<file path="src/rtl/mc_cpu_if.sv">
// mc_cpu_if: unified memory port shared by instruction fetch and load/store.
//   master (CPU)    : drives req, we, addr, wdata; receives rdata, ack
//   slave  (memory) : receives req, we, addr, wdata; drives rdata, ack
// A request completes in the cycle ack is high while req is high; ack may
// arrive in the same cycle req first rises.
interface mc_cpu_if #(
    parameter int unsigned DATA_W = 32,
    parameter int unsigned ADDR_W = 32
);
    logic              req;
    logic              we;
    logic [ADDR_W-1:0] addr;
    logic [DATA_W-1:0] wdata;
    logic [DATA_W-1:0] rdata;
    logic              ack;

    modport master (output req, we, addr, wdata, input rdata, ack);
    modport slave  (input req, we, addr, wdata, output rdata, ack);
endinterface

</file>
<file path="src/rtl/mc_cpu.sv">
// mc_cpu: multi-cycle MIPS-subset core, one FSM state per phase, single
// shared memory port (mc_cpu_if.master) for fetch and load/store.
// Ports:
//   clk, rst    rising-edge clock, synchronous active-high reset
//   mem         memory bus (req/we/addr/wdata out, rdata/ack in)
//   halted      high while in HALT (entered on fetching 32'hFFFF_FFFF)
//   retire      high in the last cycle of each instruction
//   retire_pc   PC of the retiring instruction
//   write_data  value written to the register file (valid with retire)
// Optional feature: define MC_CPU_BNE_EN to decode opcode 0x05 as bne;
// otherwise 0x05 executes as a NOP.
module mc_cpu #(
    parameter int unsigned       DATA_W   = 32,
    parameter int unsigned       ADDR_W   = 32,
    parameter int unsigned       REG_AW   = 5,
    parameter logic [ADDR_W-1:0] RESET_PC = '0
) (
    input  logic              clk,
    input  logic              rst,
    mc_cpu_if.master          mem,
    output logic              halted,
    output logic              retire,
    output logic [ADDR_W-1:0] retire_pc,
    output logic [DATA_W-1:0] write_data
);
    localparam int unsigned NREGS = 2 ** REG_AW;
    localparam int unsigned IR_W  = 32;

    localparam logic [IR_W-1:0] HALT_WORD = 32'hFFFF_FFFF;

    localparam logic [5:0] OP_RTYPE = 6'h00;
    localparam logic [5:0] OP_J     = 6'h02;
    localparam logic [5:0] OP_BEQ   = 6'h04;
`ifdef MC_CPU_BNE_EN
    localparam logic [5:0] OP_BNE   = 6'h05;
`endif
    localparam logic [5:0] OP_ADDI  = 6'h08;
    localparam logic [5:0] OP_LUI   = 6'h0F;
    localparam logic [5:0] OP_LW    = 6'h23;
    localparam logic [5:0] OP_SW    = 6'h2B;

    localparam logic [5:0] FN_ADD   = 6'h20;
    localparam logic [5:0] FN_SUB   = 6'h22;
    localparam logic [5:0] FN_AND   = 6'h24;
    localparam logic [5:0] FN_OR    = 6'h25;
    localparam logic [5:0] FN_SLT   = 6'h2A;

    typedef enum logic [2:0] {
        S_FETCH,
        S_DECODE,
        S_EXEC,
        S_MEM,
        S_WB,
        S_HALT
    } state_t;

    state_t            state, state_n;
    logic [ADDR_W-1:0] pc, pc_n;
    logic [ADDR_W-1:0] cur_pc_n;
    logic [IR_W-1:0]   ir, ir_n;
    logic [DATA_W-1:0] a_q, a_n;
    logic [DATA_W-1:0] b_q, b_n;
    logic [DATA_W-1:0] imm_q, imm_n;
    logic [DATA_W-1:0] wd_n;
    logic              halted_n;
    logic              req_n, we_n;
    logic [ADDR_W-1:0] addr_n;
    logic [DATA_W-1:0] wdata_n;
    logic [DATA_W-1:0] ea;
    logic              launch;
    logic              rf_we;
    logic [REG_AW-1:0] rf_wa;

    logic [DATA_W-1:0] rf [NREGS];

    // Instruction fields
    logic [5:0]        op, funct;
    logic [REG_AW-1:0] rs_i, rt_i, rd_i;
    logic [ADDR_W-1:0] br_off;
    logic [ADDR_W-1:0] j_tgt;
    logic              unused_shamt;

    assign op     = ir[31:26];
    assign funct  = ir[5:0];
    assign rs_i   = REG_AW'(ir[25:21]);
    assign rt_i   = REG_AW'(ir[20:16]);
    assign rd_i   = REG_AW'(ir[15:11]);
    assign br_off = ADDR_W'($signed({ir[15:0], 2'b00}));
    // pc already holds PC+4 here; upper bits above 28 come from it, and the
    // mask collapses to zero when ADDR_W <= 28 so the target just truncates.
    assign j_tgt  = (pc & ~ADDR_W'(28'hFFF_FFFF)) | ADDR_W'({ir[25:0], 2'b00});
    assign unused_shamt = ^ir[10:6];

    // Next-state, datapath and bus control
    always_comb begin
        state_n  = state;
        pc_n     = pc;
        cur_pc_n = retire_pc;
        ir_n     = ir;
        a_n      = a_q;
        b_n      = b_q;
        imm_n    = imm_q;
        wd_n     = write_data;
        halted_n = halted;
        req_n    = mem.req;
        we_n     = mem.we;
        addr_n   = mem.addr;
        wdata_n  = mem.wdata;
        ea       = a_q + imm_q;
        launch   = 1'b0;
        retire   = 1'b0;
        rf_we    = 1'b0;
        rf_wa    = '0;

        case (state)
            S_FETCH: begin
                if (!mem.req) begin
                    // First fetch after reset: request goes out next cycle
                    launch = 1'b1;
                end else if (mem.ack) begin
                    ir_n  = IR_W'(mem.rdata);
                    pc_n  = pc + ADDR_W'(4);
                    req_n = 1'b0;
                    if (IR_W'(mem.rdata) == HALT_WORD) begin
                        state_n  = S_HALT;
                        halted_n = 1'b1;
                        retire   = 1'b1;
                    end else begin
                        state_n = S_DECODE;
                    end
                end
            end

            S_DECODE: begin
                a_n     = (rs_i == '0) ? '0 : rf[rs_i];
                b_n     = (rt_i == '0) ? '0 : rf[rt_i];
                imm_n   = DATA_W'($signed(ir[15:0]));
                state_n = S_EXEC;
            end

            S_EXEC: begin
                case (op)
                    OP_RTYPE: begin
                        state_n = S_WB;
                        case (funct)
                            FN_ADD:  wd_n = a_q + b_q;
                            FN_SUB:  wd_n = a_q - b_q;
                            FN_AND:  wd_n = a_q & b_q;
                            FN_OR:   wd_n = a_q | b_q;
                            FN_SLT:  wd_n = DATA_W'($signed(a_q) < $signed(b_q));
                            default: begin
                                state_n = S_FETCH;
                                retire  = 1'b1;
                                launch  = 1'b1;
                            end
                        endcase
                    end
                    OP_ADDI: begin
                        wd_n    = a_q + imm_q;
                        state_n = S_WB;
                    end
                    OP_LUI: begin
                        wd_n    = DATA_W'({ir[15:0], 16'h0000});
                        state_n = S_WB;
                    end
                    OP_LW, OP_SW: begin
                        req_n   = 1'b1;
                        we_n    = (op == OP_SW);
                        addr_n  = ADDR_W'(ea) & ~ADDR_W'(3);
                        if (op == OP_SW) begin
                            wdata_n = b_q;
                        end
                        state_n = S_MEM;
                    end
                    OP_BEQ: begin
                        if (a_q == b_q) begin
                            pc_n = pc + br_off;
                        end
                        state_n = S_FETCH;
                        retire  = 1'b1;
                        launch  = 1'b1;
                    end
`ifdef MC_CPU_BNE_EN
                    OP_BNE: begin
                        if (a_q != b_q) begin
                            pc_n = pc + br_off;
                        end
                        state_n = S_FETCH;
                        retire  = 1'b1;
                        launch  = 1'b1;
                    end
`endif
                    OP_J: begin
                        pc_n    = j_tgt;
                        state_n = S_FETCH;
                        retire  = 1'b1;
                        launch  = 1'b1;
                    end
                    default: begin
                        state_n = S_FETCH;
                        retire  = 1'b1;
                        launch  = 1'b1;
                    end
                endcase
            end

            S_MEM: begin
                if (mem.ack) begin
                    req_n = 1'b0;
                    we_n  = 1'b0;
                    if (mem.we) begin
                        state_n = S_FETCH;
                        retire  = 1'b1;
                        launch  = 1'b1;
                    end else begin
                        wd_n    = mem.rdata;
                        state_n = S_WB;
                    end
                end
            end

            S_WB: begin
                rf_we   = 1'b1;
                rf_wa   = (op == OP_RTYPE) ? rd_i : rt_i;
                retire  = 1'b1;
                state_n = S_FETCH;
                launch  = 1'b1;
            end

            S_HALT: begin
                state_n = S_HALT;
            end

            default: begin
                state_n = S_FETCH;
            end
        endcase

        // Pre-issue the fetch so FETCH can complete in its first cycle
        if (launch) begin
            req_n    = 1'b1;
            we_n     = 1'b0;
            addr_n   = pc_n & ~ADDR_W'(3);
            cur_pc_n = pc_n;
        end
    end

    // State and output registers
    always_ff @(posedge clk) begin
        if (rst) begin
            state      <= S_FETCH;
            pc         <= RESET_PC;
            retire_pc  <= '0;
            ir         <= '0;
            a_q        <= '0;
            b_q        <= '0;
            imm_q      <= '0;
            write_data <= '0;
            halted     <= 1'b0;
            mem.req    <= 1'b0;
            mem.we     <= 1'b0;
            mem.addr   <= '0;
            mem.wdata  <= '0;
        end else begin
            state      <= state_n;
            pc         <= pc_n;
            retire_pc  <= cur_pc_n;
            ir         <= ir_n;
            a_q        <= a_n;
            b_q        <= b_n;
            imm_q      <= imm_n;
            write_data <= wd_n;
            halted     <= halted_n;
            mem.req    <= req_n;
            mem.we     <= we_n;
            mem.addr   <= addr_n;
            mem.wdata  <= wdata_n;
        end
    end

    // Register file: not cleared by reset, r0 never written
    always_ff @(posedge clk) begin
        if (!rst && rf_we && (rf_wa != '0)) begin
            rf[rf_wa] <= write_data;
        end
    end
endmodule
</file>
<file path="src/flat_wrapper.sv">
// flat-port wrapper written by rule: the top's interface ports become plain ports
module mc_cpu_flat 
#(
    parameter int unsigned       DATA_W   = 32,
    parameter int unsigned       ADDR_W   = 32,
    parameter int unsigned       REG_AW   = 5,
    parameter logic [ADDR_W-1:0] RESET_PC = '0
)
  (clk, rst, halted, retire, retire_pc, write_data, mem_req, mem_we, mem_addr, mem_wdata, mem_rdata, mem_ack);
  mc_cpu_if #(.DATA_W(DATA_W), .ADDR_W(ADDR_W)) mem_i ();
  input  logic clk;
  input  logic rst;
  output logic halted;
  output logic retire;
  output logic [ADDR_W-1:0] retire_pc;
  output logic [DATA_W-1:0] write_data;
  output wire logic [$bits(mem_i.req)-1:0] mem_req;
  output wire logic [$bits(mem_i.we)-1:0] mem_we;
  output wire logic [$bits(mem_i.addr)-1:0] mem_addr;
  output wire logic [$bits(mem_i.wdata)-1:0] mem_wdata;
  input wire logic [$bits(mem_i.rdata)-1:0] mem_rdata;
  input wire logic [$bits(mem_i.ack)-1:0] mem_ack;
  assign mem_req = mem_i.req;
  assign mem_we = mem_i.we;
  assign mem_addr = mem_i.addr;
  assign mem_wdata = mem_i.wdata;
  assign mem_i.rdata = mem_rdata;
  assign mem_i.ack = mem_ack;
  mc_cpu #(.DATA_W(DATA_W), .ADDR_W(ADDR_W), .REG_AW(REG_AW), .RESET_PC(RESET_PC)) u_core (.clk(clk), .rst(rst), .mem(mem_i), .halted(halted), .retire(retire), .retire_pc(retire_pc), .write_data(write_data));
endmodule
</file>
<file path="config.mk">
export PLATFORM = asap7
export DESIGN_NAME = mc_cpu_flat
export DESIGN_NICKNAME = d
export VERILOG_FILES = /design/src/rtl/mc_cpu_if.sv /design/src/rtl/mc_cpu.sv /design/src/flat_wrapper.sv
export SDC_FILE = /design/constraint.sdc
export NUM_CORES = 2
export LEC_CHECK = 0
export BUFFER_PORTS_ARGS = -buffer_cell BUFx2_ASAP7_75t_R
export CORE_MARGIN = 1.2
export CORE_UTILIZATION = 40
export CORNER = TC
export DETAILED_ROUTE_END_ITERATION = 10
export PLACE_DENSITY = 0.53
export SYNTH_ARGS = -nofsm -noshare
export SYNTH_HDL_FRONTEND = slang
export SYNTH_SLANG_ARGS = --single-unit
</file>
<file path="constraint.sdc">
# times in ps, capacitances in fF
create_clock -name clk -period 690 [get_ports clk]
set_clock_uncertainty 5 [all_clocks]
set_input_delay 103.5 -clock clk [delete_from_list [all_inputs] [get_ports clk]]
set_output_delay 103.5 -clock clk [all_outputs]
set_load 2 [all_outputs]
</file>
<file path="asap7_excerpts/config.mk">
# Excerpt of asap7/config.mk
# A value set with ?= is a default, which the design's own settings replace.
export DONT_USE_CELLS          = *x1p*_ASAP7* *xp*_ASAP7*
export DONT_USE_CELLS          += SDF* ICG*
export PLACE_DENSITY ?= 0.60
export MIN_ROUTING_LAYER       ?= M2
export MIN_CLK_ROUTING_LAYER   ?= M4
export MAX_ROUTING_LAYER       ?= M7
</file>
<file path="asap7_excerpts/tech.lef">
# Excerpt of asap7/lef/asap7_tech_1x_201209.lef
LAYER M2
  TYPE ROUTING ;
  DIRECTION HORIZONTAL ;
  WIDTH 0.018 ;
  PITCH 0.045 0.036 ;
END M2
LAYER M3
  TYPE ROUTING ;
  DIRECTION VERTICAL ;
  PITCH 0.036 ;
  WIDTH 0.018 ;
END M3
LAYER M4
  TYPE ROUTING ;
  DIRECTION HORIZONTAL ;
  PITCH 0.048 ;
  WIDTH 0.024 ;
END M4
LAYER M5
  TYPE ROUTING ;
  DIRECTION VERTICAL ;
  PITCH 0.048 ;
  WIDTH 0.024 ;
END M5
LAYER M6
  TYPE ROUTING ;
  DIRECTION HORIZONTAL ;
  PITCH 0.064 ;
  WIDTH 0.032 ;
END M6
LAYER M7
  TYPE ROUTING ;
  DIRECTION VERTICAL ;
  PITCH 0.064 ;
  WIDTH 0.032 ;
  TYPE ROUTING ;
  DIRECTION VERTICAL ;
END M7
# Excerpt of asap7/lef/asap7sc7p5t_28_R_1x_220121a.lef
SITE asap7sc7p5t
  CLASS CORE ;
  SIZE 0.054 BY 0.270 ;
END asap7sc7p5t
</file>
<file path="asap7_excerpts/setRC.tcl">
# Excerpt of asap7/setRC.tcl
# kohm/um and fF/um, for estimates until the routed wires are extracted.
set_layer_rc -layer M2 -resistance 4.62311E-02 -capacitance 1.84542E-01
set_layer_rc -layer M3 -resistance 3.63251E-02 -capacitance 1.53955E-01
set_layer_rc -layer M4 -resistance 2.03083E-02 -capacitance 1.89434E-01
set_layer_rc -layer M5 -resistance 1.93005E-02 -capacitance 1.71593E-01
set_layer_rc -layer M6 -resistance 1.18619E-02 -capacitance 1.76146E-01
set_layer_rc -layer M7 -resistance 1.25311E-02 -capacitance 1.47030E-01
set_wire_rc -signal -resistance 3.23151E-02 -capacitance 1.73323E-01
set_wire_rc -clock -resistance 5.13971E-02 -capacitance 1.44549E-01
</file>
<file path="asap7_excerpts/cells.lib">
/* An excerpt, not the whole library; the values are those that the flow read. Cells: for some kinds
   of gate, the type with the most instances after synthesis. Some cells of the worst setup path
   after layout are included. Delay tables are given for some arcs of that path, cut to the rows and
   columns near its slews and loads. Of an arc's conditions, only those that set its delay on the
   path are kept. The other tables are samples, cut to their first index points. All files have the
   units and conditions of the first. Other cells, attributes and tables are omitted. */
/* asap7/lib/NLDM/asap7sc7p5t_AO_RVT_TT_nldm_211120.lib.gz */
library (asap7sc7p5t_AO_RVT_TT_nldm_211120) {
  delay_model : table_lookup;
  capacitive_load_unit (1,ff);
  leakage_power_unit : "1pW";
  time_unit : "1ps";
  voltage_unit : "1V";
  nom_temperature : 25;
  nom_voltage : 0.7;
  operating_conditions (PVT_0P7V_25C) {
    process : 1;
    temperature : 25;
    voltage : 0.7;
  }
  lu_table_template (delay_template_7x7_x1) {
    variable_1 : input_net_transition;
    variable_2 : total_output_net_capacitance;
  }
  cell (AOI21x1_ASAP7_75t_R) {
    area : 0.11664;
    pin (Y) {
      direction : output;
      function : "(!A1 * !B) + (!A2 * !B)";
      max_capacitance : 23.04;
      timing () {
        related_pin : "A2";
        timing_sense : negative_unate;
        timing_type : combinational;
        cell_rise (delay_template_7x7_x1) {
          index_1 ("10, 20");
          index_2 ("0.36, 0.72");
          values ( \
            "10.205, 11.6247", \
            "12.4691, 14.1163" \
          );
        }
      }
    }
    pin (A1) {
      direction : input;
      capacitance : 1.11252;
    }
    pin (A2) {
      direction : input;
      capacitance : 0.963289;
    }
    pin (B) {
      direction : input;
      capacitance : 1.13437;
    }
  }
}
/* asap7/lib/NLDM/asap7sc7p5t_INVBUF_RVT_TT_nldm_220122.lib.gz */
library (asap7sc7p5t_INVBUF_RVT_TT_nldm_211120) {
  lu_table_template (delay_template_7x7_x1) {
    variable_1 : input_net_transition;
    variable_2 : total_output_net_capacitance;
  }
  cell (BUFx2_ASAP7_75t_R) {
    area : 0.0729;
    leakage_power () {
      value : 136.426;
    }
    pin (Y) {
      direction : output;
      function : "A";
      max_capacitance : 92.16;
    }
    pin (A) {
      direction : input;
      capacitance : 0.534279;
    }
  }
  cell (INVx1_ASAP7_75t_R) {
    area : 0.04374;
    pin (Y) {
      direction : output;
      function : "!A";
      max_capacitance : 46.08;
      timing () {
        related_pin : "A";
        timing_sense : negative_unate;
        timing_type : combinational;
        cell_rise (delay_template_7x7_x1) {
          index_1 ("40, 80, 160");
          index_2 ("5.76, 11.52");
          values ( \
            "39.9619, 62.513", \
            "54.3196, 77.9532", \
            "74.7708, 106.1" \
          );
        }
      }
    }
    pin (A) {
      direction : input;
      capacitance : 0.619928;
    }
  }
}
/* asap7/lib/NLDM/asap7sc7p5t_OA_RVT_TT_nldm_211120.lib.gz */
library (asap7sc7p5t_OA_RVT_TT_nldm_211120) {
  lu_table_template (delay_template_7x7_x1) {
    variable_1 : input_net_transition;
    variable_2 : total_output_net_capacitance;
  }
  cell (OA211x2_ASAP7_75t_R) {
    area : 0.11664;
    leakage_power () {
      value : 158.446;
    }
    pin (Y) {
      direction : output;
      function : "(A1 * B * C) + (A2 * B * C)";
      max_capacitance : 92.16;
      timing () {
        related_pin : "A1";
        timing_sense : positive_unate;
        timing_type : combinational;
        cell_fall (delay_template_7x7_x1) {
          index_1 ("20, 40, 80");
          index_2 ("5.76, 11.52");
          values ( \
            "45.577, 56.3209", \
            "50.442, 61.1515", \
            "59.0482, 69.9597" \
          );
        }
      }
    }
    pin (A1) {
      direction : input;
      capacitance : 0.488092;
    }
    pin (A2) {
      direction : input;
      capacitance : 0.516908;
    }
    pin (B) {
      direction : input;
      capacitance : 0.393812;
    }
    pin (C) {
      direction : input;
      capacitance : 0.404454;
    }
  }
}
/* asap7/lib/NLDM/asap7sc7p5t_SEQ_RVT_TT_nldm_220123.lib */
library (asap7sc7p5t_SEQ_RVT_TT_nldm_220123) {
  lu_table_template (delay_template_7x7) {
    variable_1 : input_net_transition;
    variable_2 : total_output_net_capacitance;
  }
  power_lut_template (passive_power_template_7x1) {
    variable_1 : input_transition_time;
  }
  cell (DFFHQNx1_ASAP7_75t_R) {
    area : 0.2916;
    leakage_power () {
      value : 229.737;
    }
    pin (QN) {
      direction : output;
      function : "IQN";
      max_capacitance : 46.08;
      timing () {
        related_pin : "CLK";
        timing_sense : non_unate;
        timing_type : rising_edge;
        cell_fall (delay_template_7x7) {
          index_1 ("10, 20");
          index_2 ("2.88, 5.76");
          values ( \
            "60.6831, 73.1098", \
            "63.9543, 76.3841" \
          );
        }
      }
    }
    pin (CLK) {
      direction : input;
      capacitance : 0.474736;
      internal_power () {
        when : "(!D * !QN)";
        fall_power (passive_power_template_7x1) {
          index_1 ("5, 10");
          values ( \
            "0.573837, 0.570405" \
          );
        }
      }
    }
    pin (D) {
      direction : input;
      capacitance : 0.558822;
    }
    ff (IQN,IQNN) {
      clocked_on : "CLK";
      next_state : "!D";
    }
  }
}
/* asap7/lib/NLDM/asap7sc7p5t_SIMPLE_RVT_TT_nldm_211120.lib.gz */
library (asap7sc7p5t_SIMPLE_RVT_TT_nldm_211120) {
  lu_table_template (delay_template_7x7_x1) {
    variable_1 : input_net_transition;
    variable_2 : total_output_net_capacitance;
  }
  cell (AND4x2_ASAP7_75t_R) {
    area : 0.11664;
    pin (Y) {
      direction : output;
      function : "(A * B * C * D)";
      max_capacitance : 92.16;
      timing () {
        related_pin : "D";
        timing_sense : positive_unate;
        timing_type : combinational;
        cell_fall (delay_template_7x7_x1) {
          index_1 ("10, 20, 40");
          index_2 ("1.44, 2.88, 5.76");
          values ( \
            "20.1994, 23.2069, 28.4141", \
            "23.9478, 26.9531, 32.1482", \
            "30.5664, 33.6247, 38.9605" \
          );
        }
      }
    }
    pin (A) {
      direction : input;
      capacitance : 0.594102;
    }
    pin (B) {
      direction : input;
      capacitance : 0.551155;
    }
    pin (C) {
      direction : input;
      capacitance : 0.548683;
    }
    pin (D) {
      direction : input;
      capacitance : 0.565816;
    }
  }
  cell (MAJx2_ASAP7_75t_R) {
    area : 0.13122;
    pin (Y) {
      direction : output;
      function : "(A * B) + (A * C) + (B * C)";
      max_capacitance : 92.16;
      timing () {
        related_pin : "C";
        timing_sense : positive_unate;
        timing_type : combinational;
        when : "(!A * B)";
        cell_fall (delay_template_7x7_x1) {
          index_1 ("10, 20, 40, 80");
          index_2 ("1.44, 2.88, 5.76");
          values ( \
            "28.7274, 32.2831, 38.1369", \
            "31.6061, 35.1627, 41.0159", \
            "36.8218, 40.3671, 46.2383", \
            "44.6411, 48.3506, 54.463" \
          );
        }
      }
    }
    pin (A) {
      direction : input;
      capacitance : 0.597618;
    }
    pin (B) {
      direction : input;
      capacitance : 1.12771;
    }
    pin (C) {
      direction : input;
      capacitance : 0.95901;
    }
  }
  cell (NAND2x1_ASAP7_75t_R) {
    area : 0.08748;
    leakage_power () {
      value : 91.2355;
    }
    pin (Y) {
      direction : output;
      function : "(!A) + (!B)";
      max_capacitance : 46.08;
    }
    pin (A) {
      direction : input;
      capacitance : 0.990183;
    }
    pin (B) {
      direction : input;
      capacitance : 0.990331;
    }
  }
  cell (OR5x1_ASAP7_75t_R) {
    area : 0.11664;
    pin (Y) {
      direction : output;
      function : "(A) + (B) + (C) + (D) + (E)";
      max_capacitance : 46.08;
      timing () {
        related_pin : "C";
        timing_sense : positive_unate;
        timing_type : combinational;
        cell_fall (delay_template_7x7_x1) {
          index_1 ("40, 80");
          index_2 ("0.72, 1.44, 2.88, 5.76");
          values ( \
            "50.0224, 54.5835, 61.8386, 73.7033", \
            "56.4011, 61.1034, 68.5777, 80.5696" \
          );
        }
      }
    }
    pin (A) {
      direction : input;
      capacitance : 0.516661;
    }
    pin (B) {
      direction : input;
      capacitance : 0.469667;
    }
    pin (C) {
      direction : input;
      capacitance : 0.468006;
    }
    pin (D) {
      direction : input;
      capacitance : 0.468636;
    }
    pin (E) {
      direction : input;
      capacitance : 0.505944;
    }
  }
}
</file>
# Yosys cells after proc, flatten, opt, wreduce, memory -nomap -nowiden
# Memories as Yosys holds them, arrays and structs flattened. A register that Yosys moved wholly into a read port is not among the register bits.
# Cells that the tools add are included.
dict set report totals {
  regBits 276
  latchBits 0
  mem_bits_rw 1024
  mem_bits_ro 0
  in_bits 35
  out_inout_bits 132
  elab_cells 125
  memories 1
}
# memory depth width rd rd_ports_with_merged_regs wr line
set memory_table {}
lappend memory_table {u_core.rf 32 32 2 2 1 mc_cpu.sv:74} ;# logic [DATA_W-1:0] rf [NREGS];
dict set report op_classes {
  n_addsub 5
  multipliers 0
  div_mod_pow 0
  order_cmp 1
  n_eq_ne 27
  n_shift 0
  muxes 50
  n_bitwise 3
  reduce_logical 25
}
# op count
set ops {}
lappend ops {{$mux W32} 10}
lappend ops {{$pmux W32 S2} 3}
lappend ops {{$pmux W32 S5} 1}
lappend ops {{$add A32 B32 Y32} 3}
lappend ops {{$pmux W32 S3} 1}
lappend ops {{$eq A6 B6 Y1 const B} 7}
lappend ops {{$add A32 B3 Y32 const B} 1}
lappend ops {{$and A32 B32 Y32} 1}
lappend ops {{$eq A32 B32 Y1} 1}
lappend ops {{$eq A32 B32 Y1 const B} 1}
lappend ops {{$lt A32 B32 Y1} 1}
lappend ops {{$or A32 B28 Y32} 1}
lappend ops {{$or A32 B32 Y32} 1}
lappend ops {{$sub A32 B32 Y32} 1}
lappend ops {{$mux W5} 6}
lappend ops {{$mux W3} 6}
lappend ops {{$mux W1} 16}
lappend ops {{$pmux W3 S5} 1}
lappend ops {{$reduce_and A3 Y1} 5}
lappend ops {{$eq A6 B4 Y1 const B} 2}
lappend ops {{$logic_not A5 Y1} 2}
lappend ops {{$pmux W3 S3} 1}
lappend ops {{$ne A2 B2 Y1 const B} 4}
lappend ops {{$pmux W1 S4} 2}
lappend ops {{24 further kinds} 33}

# Longest topological paths before layout
dict set report depth {
  ltp_word 7
  mapped_depth 15
  mapped_depth_nobuf 12
}

# Worst setup path after synthesis
# OpenSTA, ideal clock, no wires.
dict set report synth_timing {
  kind {reg-to-reg}
  start {register u_core.ir[0]}
  end {register u_core.retire_pc[24]}
  setup_time_ps 21.5
  t_arrival_ps 517.4
  required_ps 663.5
  slack_ps 146.1
  path_stages_with_launch 16
  n_path_buf 3
  period_less_slack_ps 543.9
  cell_sequence {DFFHQNx1 -> BUFx3 -> BUFx2 -> NOR2x1 -> FAx1 -> MAJx2 -> MAJx2 -> OA211x2 -> BUFx6f -> OR5x1 -> AO32x1 -> AND3x1 -> OR5x1 -> AND4x2 -> AO21x2 -> AOI21x1}
}
dict set report synth_via {
  elab_chain_cells 5
  word_cells_on_any_way 13
  classes_between {add/sub (1); eq/ne (5); mux (6); reduce/logical (1)}
}
# item line
set synth_lines {}
lappend synth_lines {{start: declaration} mc_cpu.sv:60} ;# logic [IR_W-1:0] ir, ir_n;
lappend synth_lines {{start signal: assignment} mc_cpu.sv:268} ;# ir <= ir_n;
lappend synth_lines {{branches (longest 5 deep; another with $add A32 B32 Y32)} --}
lappend synth_lines {{end signal: assignment} mc_cpu.sv:267} ;# retire_pc <= cur_pc_n;
lappend synth_lines {{end: declaration} mc_cpu.sv:23} ;# output logic [ADDR_W-1:0] retire_pc,
# Parallel ways; which one is timed is not known.
# A chain may end at the register's enable or synchronous reset.

# Worst setup path in the final report
dict set report layout_timing {
  start {register u_core.ir[1]}
  end {register u_core.retire_pc[24]}
}
# The elaborated chain is that of the path after synthesis.

# The excerpt's cells in the synthesized netlist
# lib_cell count total_area_um2
set synth_cell_usage {}
lappend synth_cell_usage {NAND2x1 1606 140.493}
lappend synth_cell_usage {DFFHQNx1 1278 372.665}
lappend synth_cell_usage {OA211x2 1138 132.736}
lappend synth_cell_usage {BUFx2 974 71.005}
lappend synth_cell_usage {INVx1 745 32.586}
lappend synth_cell_usage {MAJx2 76 9.973}
lappend synth_cell_usage {AOI21x1 62 7.232}
lappend synth_cell_usage {OR5x1 27 3.149}
lappend synth_cell_usage {AND4x2 1 0.117}
lappend synth_cell_usage {{types not in the excerpt (42)} 4090 414.816}
lappend synth_cell_usage {{all cells} 9997 1184.771}

# Slew, load and delay along the final worst setup path
# Extracted parasitics: loads include the wires, and delays are computed at the effective capacitance, not at the whole load.
dict set report layout_path_start {
  kind {reg-to-reg}
  launch_clk_at_ps 113.6
}
# lib_cell pins edges wire_delay_in_ps input_transition_ps fanout load_fF arc_delay_ps out_arrival_ps
set layout_path_arcs {}
lappend layout_path_arcs {DFFHQNx1 {CLK to QN} {rise to fall} 0.0 19.0 8 5.63 75.2 188.7}
lappend layout_path_arcs {INVx1 {A to Y} {fall to rise} 0.6 54.0 6 6.02 45.8 235.1}
lappend layout_path_arcs {FAx1 {A to CON} {rise to fall} 0.4 63.1 4 3.47 44.5 280.0}
lappend layout_path_arcs {MAJx2 {C to Y} {fall to fall} 0.1 60.8 1 1.07 40.0 320.1}
lappend layout_path_arcs {MAJx2 {C to Y} {fall to fall} 0.1 12.4 5 3.82 34.8 354.9}
lappend layout_path_arcs {OA211x2 {A1 to Y} {fall to fall} 0.4 22.6 9 9.81 51.7 407.0}
lappend layout_path_arcs {OR5x1 {C to Y} {fall to fall} 4.2 49.3 2 1.59 56.8 468.0}
lappend layout_path_arcs {AO32x1 {A2 to Y} {fall to fall} 0.1 23.0 4 4.67 47.1 515.2}
lappend layout_path_arcs {AND3x1 {C to Y} {fall to fall} 1.5 40.5 2 1.74 29.9 546.6}
lappend layout_path_arcs {OR5x1 {D to Y} {fall to fall} 0.1 16.0 1 0.62 46.4 593.1}
lappend layout_path_arcs {AND4x2 {D to Y} {fall to fall} 0.0 16.2 2 2.09 23.7 616.9}
lappend layout_path_arcs {AO21x2 {A1 to Y} {fall to fall} 0.3 11.7 2 2.36 28.4 645.5}
lappend layout_path_arcs {AOI21x1 {A2 to Y} {fall to rise} 0.2 16.3 1 0.59 12.6 658.3}
dict set report layout_capture {
  t_arrival_ps 658.4
  required_ps 766.4
  slack_ps 108.1
}

==> flow_summary_export.csv <==
group,metric,value,unit
setup_path,crit_path_start_kind,"flip-flop",
timing,number_of_hold_violations_in_the_final_report,0,
clocking,cts.sink_count,1278,
detailed_routing,post-route-drc-count,0,
power,p_sw_frac,0.356,
logic_synthesis,postSynthCellCount,9997,
logic_synthesis,synth_seq_area_share,0.315,
floorplan,die_height,56.8,µm
status,outcome,"finished with violations",
detailed_routing,drt_initial_violations,2444,
job,max_cap_violations,0,
floorplan,dieArea,3230,µm²
clocking,htreeDepth,3,
power,power_per_cell_area,7780,nW/µm²
logic_synthesis,synth_flop_cell,"DFFHQNx1_ASAP7_75t_R",
clocking,cts_buf_count,79,
clocking,tritoncts,"built",
timing,tightestPinTransition,343,ps
setup_path,timing.critical_path.fanout_max,9,
power,total_leakage_power,1310,nW
floorplan,die_w,56.8,µm
place,gp_routability_congestion,0.632,
global_routing,first_pass_grt_wire_length,55200,µm
floorplan,core_region_area,2950,µm²
clocking,holdBufCountCts,0,
power,ir_drop,8.66,mV
detailed_routing,totalWireLength,40500,µm
global_routing,global_route.usage.m3,0.287,
floorplan,initial_core_util,0.401,
timing,fmax,1720,MHz
final_layout,finish.cell_count_without_fillers,10200,
power,power.clock.fraction,0.234,
place,dpl_cells,10000,
timing,final_setup_violation_count,0,
global_routing,gr-usage-m4,0.0448,
clocking,clock_transition_time_at_the_flip_flop_clock_pins_of_the_worst_setup_and_hold_paths,19,ps
final_layout,num-nets-final,9555,
power,power_frac_comb,0.452,
global_routing,grt_max_degree,131,
global_routing,vias_in_the_first_global_route,79000,
logic_synthesis,yosysWarningCount,2,
clocking,cts_max_path_buffers,3,
floorplan,design.portCount,167,
timing,setup_repair_after_global_routing_missed_its_margin,"no",
detailed_routing,final_antenna_net_count,0,
timing,tns,0,ps
floorplan,num_rows,201,
logic_synthesis,synth.avg_cell_area,0.119,µm²
status,failed_checks,"max-slew violations",
final_layout,final_layout_size_suffix_gt1_frac,0.376,
global_routing,grt.m2_usage,0.340,
logic_synthesis,synth.cell_area,1180,µm²
final_layout,layout-area-overhead-vs-synth,2.55,%
detailed_routing,via_per_inst,9.45,
detailed_routing,dr_total_vias,96200,
timing,max-slew-margin-rel,-0.0728,
place,port_buffers,164,
detailed_routing,routedWlPerCell,3.98,µm
power,cellInternalPower,6.09,mW
timing,min_period,582,ps
setup_path,required,766,ps
setup_path,cp_arrival,658,ps
power,seq_power_share,0.314,
timing,timing.final.max_slew_violations,29,
global_routing,grt-busiest-layer,"M2",
logic_synthesis,postSynth.asyncResetShare,0,
power,switching_power,3.36,mW
detailed_routing,drt_first_pass_iters,5,
global_routing,overflow,0,
clocking,clock_insertion_delay_at_the_later_pin_of_the_skew_report,114,ps
final_layout,diodes,0,
place,place_hpwl,27000,µm
setup_path,kind_of_critical_path,"reg2reg",
clocking,postCtsSetupBuffers,0,
clocking,post_cts_resized,0,
logic_synthesis,ys_types,51,
global_routing,grt_usage,0.143,
setup_path,setup.worst_path.end_class,"flip-flop",
logic_synthesis,ys_ff_latch,1278,
clocking,cts-root-buf,"BUFx16f_ASAP7_75t_R",
timing,min_period_over_period,0.843,
worst_hold_path,worstHoldPathType,"in2reg",
## path summary, 6_finish.rpt
kind	cells past startpoint	slack, ps	startpoint	endpoint
worst max-delay path	12	108	u_core.ir[1]	u_core.retire_pc[24]
worst min-delay path	2	27	mem_rdata[2]	u_core.ir[2]
worst max register to register	12	108	u_core.ir[1]	u_core.retire_pc[24]
worst min register to register	1	49	u_core.pc[0]	u_core.pc[0]
## power groups by stage
stage | registers (mW) | logic, mW | clock network (mW)
finish | 2.97 | 4.27 | 2.21
global route | 2.98 | 4.39 | 2.28
CTS | 2.97 | 4.21 | 2.22
detailed placement | 3.04 | 4.20 | 0
global placement | 3.04 | 4.18 | 0
floorplan | 2.93 | 3.61 | 0
## cells by family (layout without fill, tap and decap cells)
family,Yosys count,after routing,share of synthesized area
buffers and inverters,1746,1326,0.0898
XOR/XNOR,179,179,0.0242
flip-flops,1278,1278,0.315
AO/OA/AOI/OAI,3632,3632,0.331
AND/OR/NAND/NOR,3081,3081,0.231
other,1,2,0.0000369
adder cells (fa/ha/maj),80,80,0.00911
## layout make-up
class	instances	area (µm²)
clock buffer	129	41.9
clock inverter	14	1.82
inverter	745	32.8
fill	14500	1740
sequential	1278	373
tie	2	0.0875
multi-input combinational	6972	706
tap	605	17.6
timing repair buffer	438	42.1
## critical path, cell delays in order (launching register included)
cell and delay [ps]:
DFFHQNx1_ASAP7_75t_R 75, INVx1_ASAP7_75t_R 46, FAx1_ASAP7_75t_R 44, MAJx2_ASAP7_75t_R 40, MAJx2_ASAP7_75t_R 35, OA211x2_ASAP7_75t_R 52, OR5x1_ASAP7_75t_R 57, AO32x1_ASAP7_75t_R 47
AND3x1_ASAP7_75t_R 30, OR5x1_ASAP7_75t_R 46, AND4x2_ASAP7_75t_R 24, AO21x2_ASAP7_75t_R 28, AOI21x1_ASAP7_75t_R 13
## per-stage QoR
stage          utilization  cell area [µm²]  hold WS [ps]  setup WS [ps]  total power [mW]
2_1_floorplan            -             1180          45.7            146              6.55
3_3_place_gp         0.397             1170          47.6            149              7.22
3_5_place_dp         0.397             1170          48.5            140              7.24
4_1_cts              0.411             1210          7.76            120              9.39
5_1_grt              0.412             1210          15.0            100              9.66
6_report             0.412             1210          27.3            108              9.45
## cells in the mapped netlist, types with 15 or more instances
master                instances  area (µm²)
OR3x1_ASAP7_75t_R           538        47.1
NAND2x1_ASAP7_75t_R        1606         140
OA21x2_ASAP7_75t_R         1126         115
AND4x1_ASAP7_75t_R           53        5.41
OR2x2_ASAP7_75t_R           128        11.2
XNOR2x2_ASAP7_75t_R         121        19.4
DFFHQNx1_ASAP7_75t_R       1278         373
NOR2x1_ASAP7_75t_R          276        24.1
BUFx3_ASAP7_75t_R            15        1.31
AND2x2_ASAP7_75t_R          264        23.1
MAJx2_ASAP7_75t_R            76        9.97
OA211x2_ASAP7_75t_R        1138         133
OA22x2_ASAP7_75t_R           50        7.29
OR5x1_ASAP7_75t_R            27        3.15
INVx1_ASAP7_75t_R           745        32.6
BUFx2_ASAP7_75t_R           974        71.0
AO21x1_ASAP7_75t_R          881        77.1
AO32x1_ASAP7_75t_R           99        11.5
AND3x1_ASAP7_75t_R          100        8.75
AOI21x1_ASAP7_75t_R          62        7.23
OAI22x1_ASAP7_75t_R          87        12.7
AO22x1_ASAP7_75t_R           31        4.07
AND5x1_ASAP7_75t_R           20        2.33
AO221x1_ASAP7_75t_R          37        5.39
OAI21x1_ASAP7_75t_R          48        5.60
XOR2x2_ASAP7_75t_R           57        9.14
OR4x1_ASAP7_75t_R            46        4.69
## flip-flops by register name (all words and copies together), names as in the netlist, 3 cells and up, named ones only
name and flops:
u_core.ir 32, u_core.imm_q 16, u_core.write_data 32, u_core.a_q 32, u_core.mem.wdata 32, u_core.state 3, u_core.pc 32, u_core.rf 992
u_core.b_q 32, u_core.retire_pc 32, u_core.mem.addr 30
## placed cells by master (no fill, tap or decap), types with 9 or more instances in the layout
master,n
AND2x2_ASAP7_75t_R,264
AND3x1_ASAP7_75t_R,100
AND4x1_ASAP7_75t_R,53
AND5x1_ASAP7_75t_R,20
AO211x2_ASAP7_75t_R,9
AO21x1_ASAP7_75t_R,880
AO221x1_ASAP7_75t_R,37
AO22x1_ASAP7_75t_R,31
AO32x1_ASAP7_75t_R,99
AOI211x1_ASAP7_75t_R,14
AOI21x1_ASAP7_75t_R,62
AOI22x1_ASAP7_75t_R,14
BUFx10_ASAP7_75t_R,25
BUFx2_ASAP7_75t_R,180
BUFx24_ASAP7_75t_R,84
BUFx3_ASAP7_75t_R,196
BUFx4f_ASAP7_75t_R,17
BUFx6f_ASAP7_75t_R,63
DFFHQNx1_ASAP7_75t_R,1269
INVx1_ASAP7_75t_R,738
INVx3_ASAP7_75t_R,13
MAJx2_ASAP7_75t_R,76
NAND2x1_ASAP7_75t_R,1606
NOR2x1_ASAP7_75t_R,276
NOR3x1_ASAP7_75t_R,11
OA211x2_ASAP7_75t_R,1138
OA21x2_ASAP7_75t_R,1126
OA222x2_ASAP7_75t_R,11
OA22x2_ASAP7_75t_R,50
OA31x2_ASAP7_75t_R,11
OAI21x1_ASAP7_75t_R,48
OAI22x1_ASAP7_75t_R,87
OR2x2_ASAP7_75t_R,128
OR3x1_ASAP7_75t_R,538
OR4x1_ASAP7_75t_R,46
OR5x1_ASAP7_75t_R,27
XNOR2x2_ASAP7_75t_R,121
XOR2x2_ASAP7_75t_R,57
## metal layers
| metal | wire length, µm | part of all wire | vias up |
|---|---|---|---|
| M7 | 0 | 0 | - |
| M6 | 55 | 0.0014 | 0 |
| M5 | 1000 | 0.025 | 20 |
| M4 | 4730 | 0.12 | 530 |
| M3 | 19100 | 0.47 | 6799 |
| M2 | 15600 | 0.39 | 55100 |
| M1 | - | - | 33700 |
Note: power is estimated with default switching activity, not from simulation.
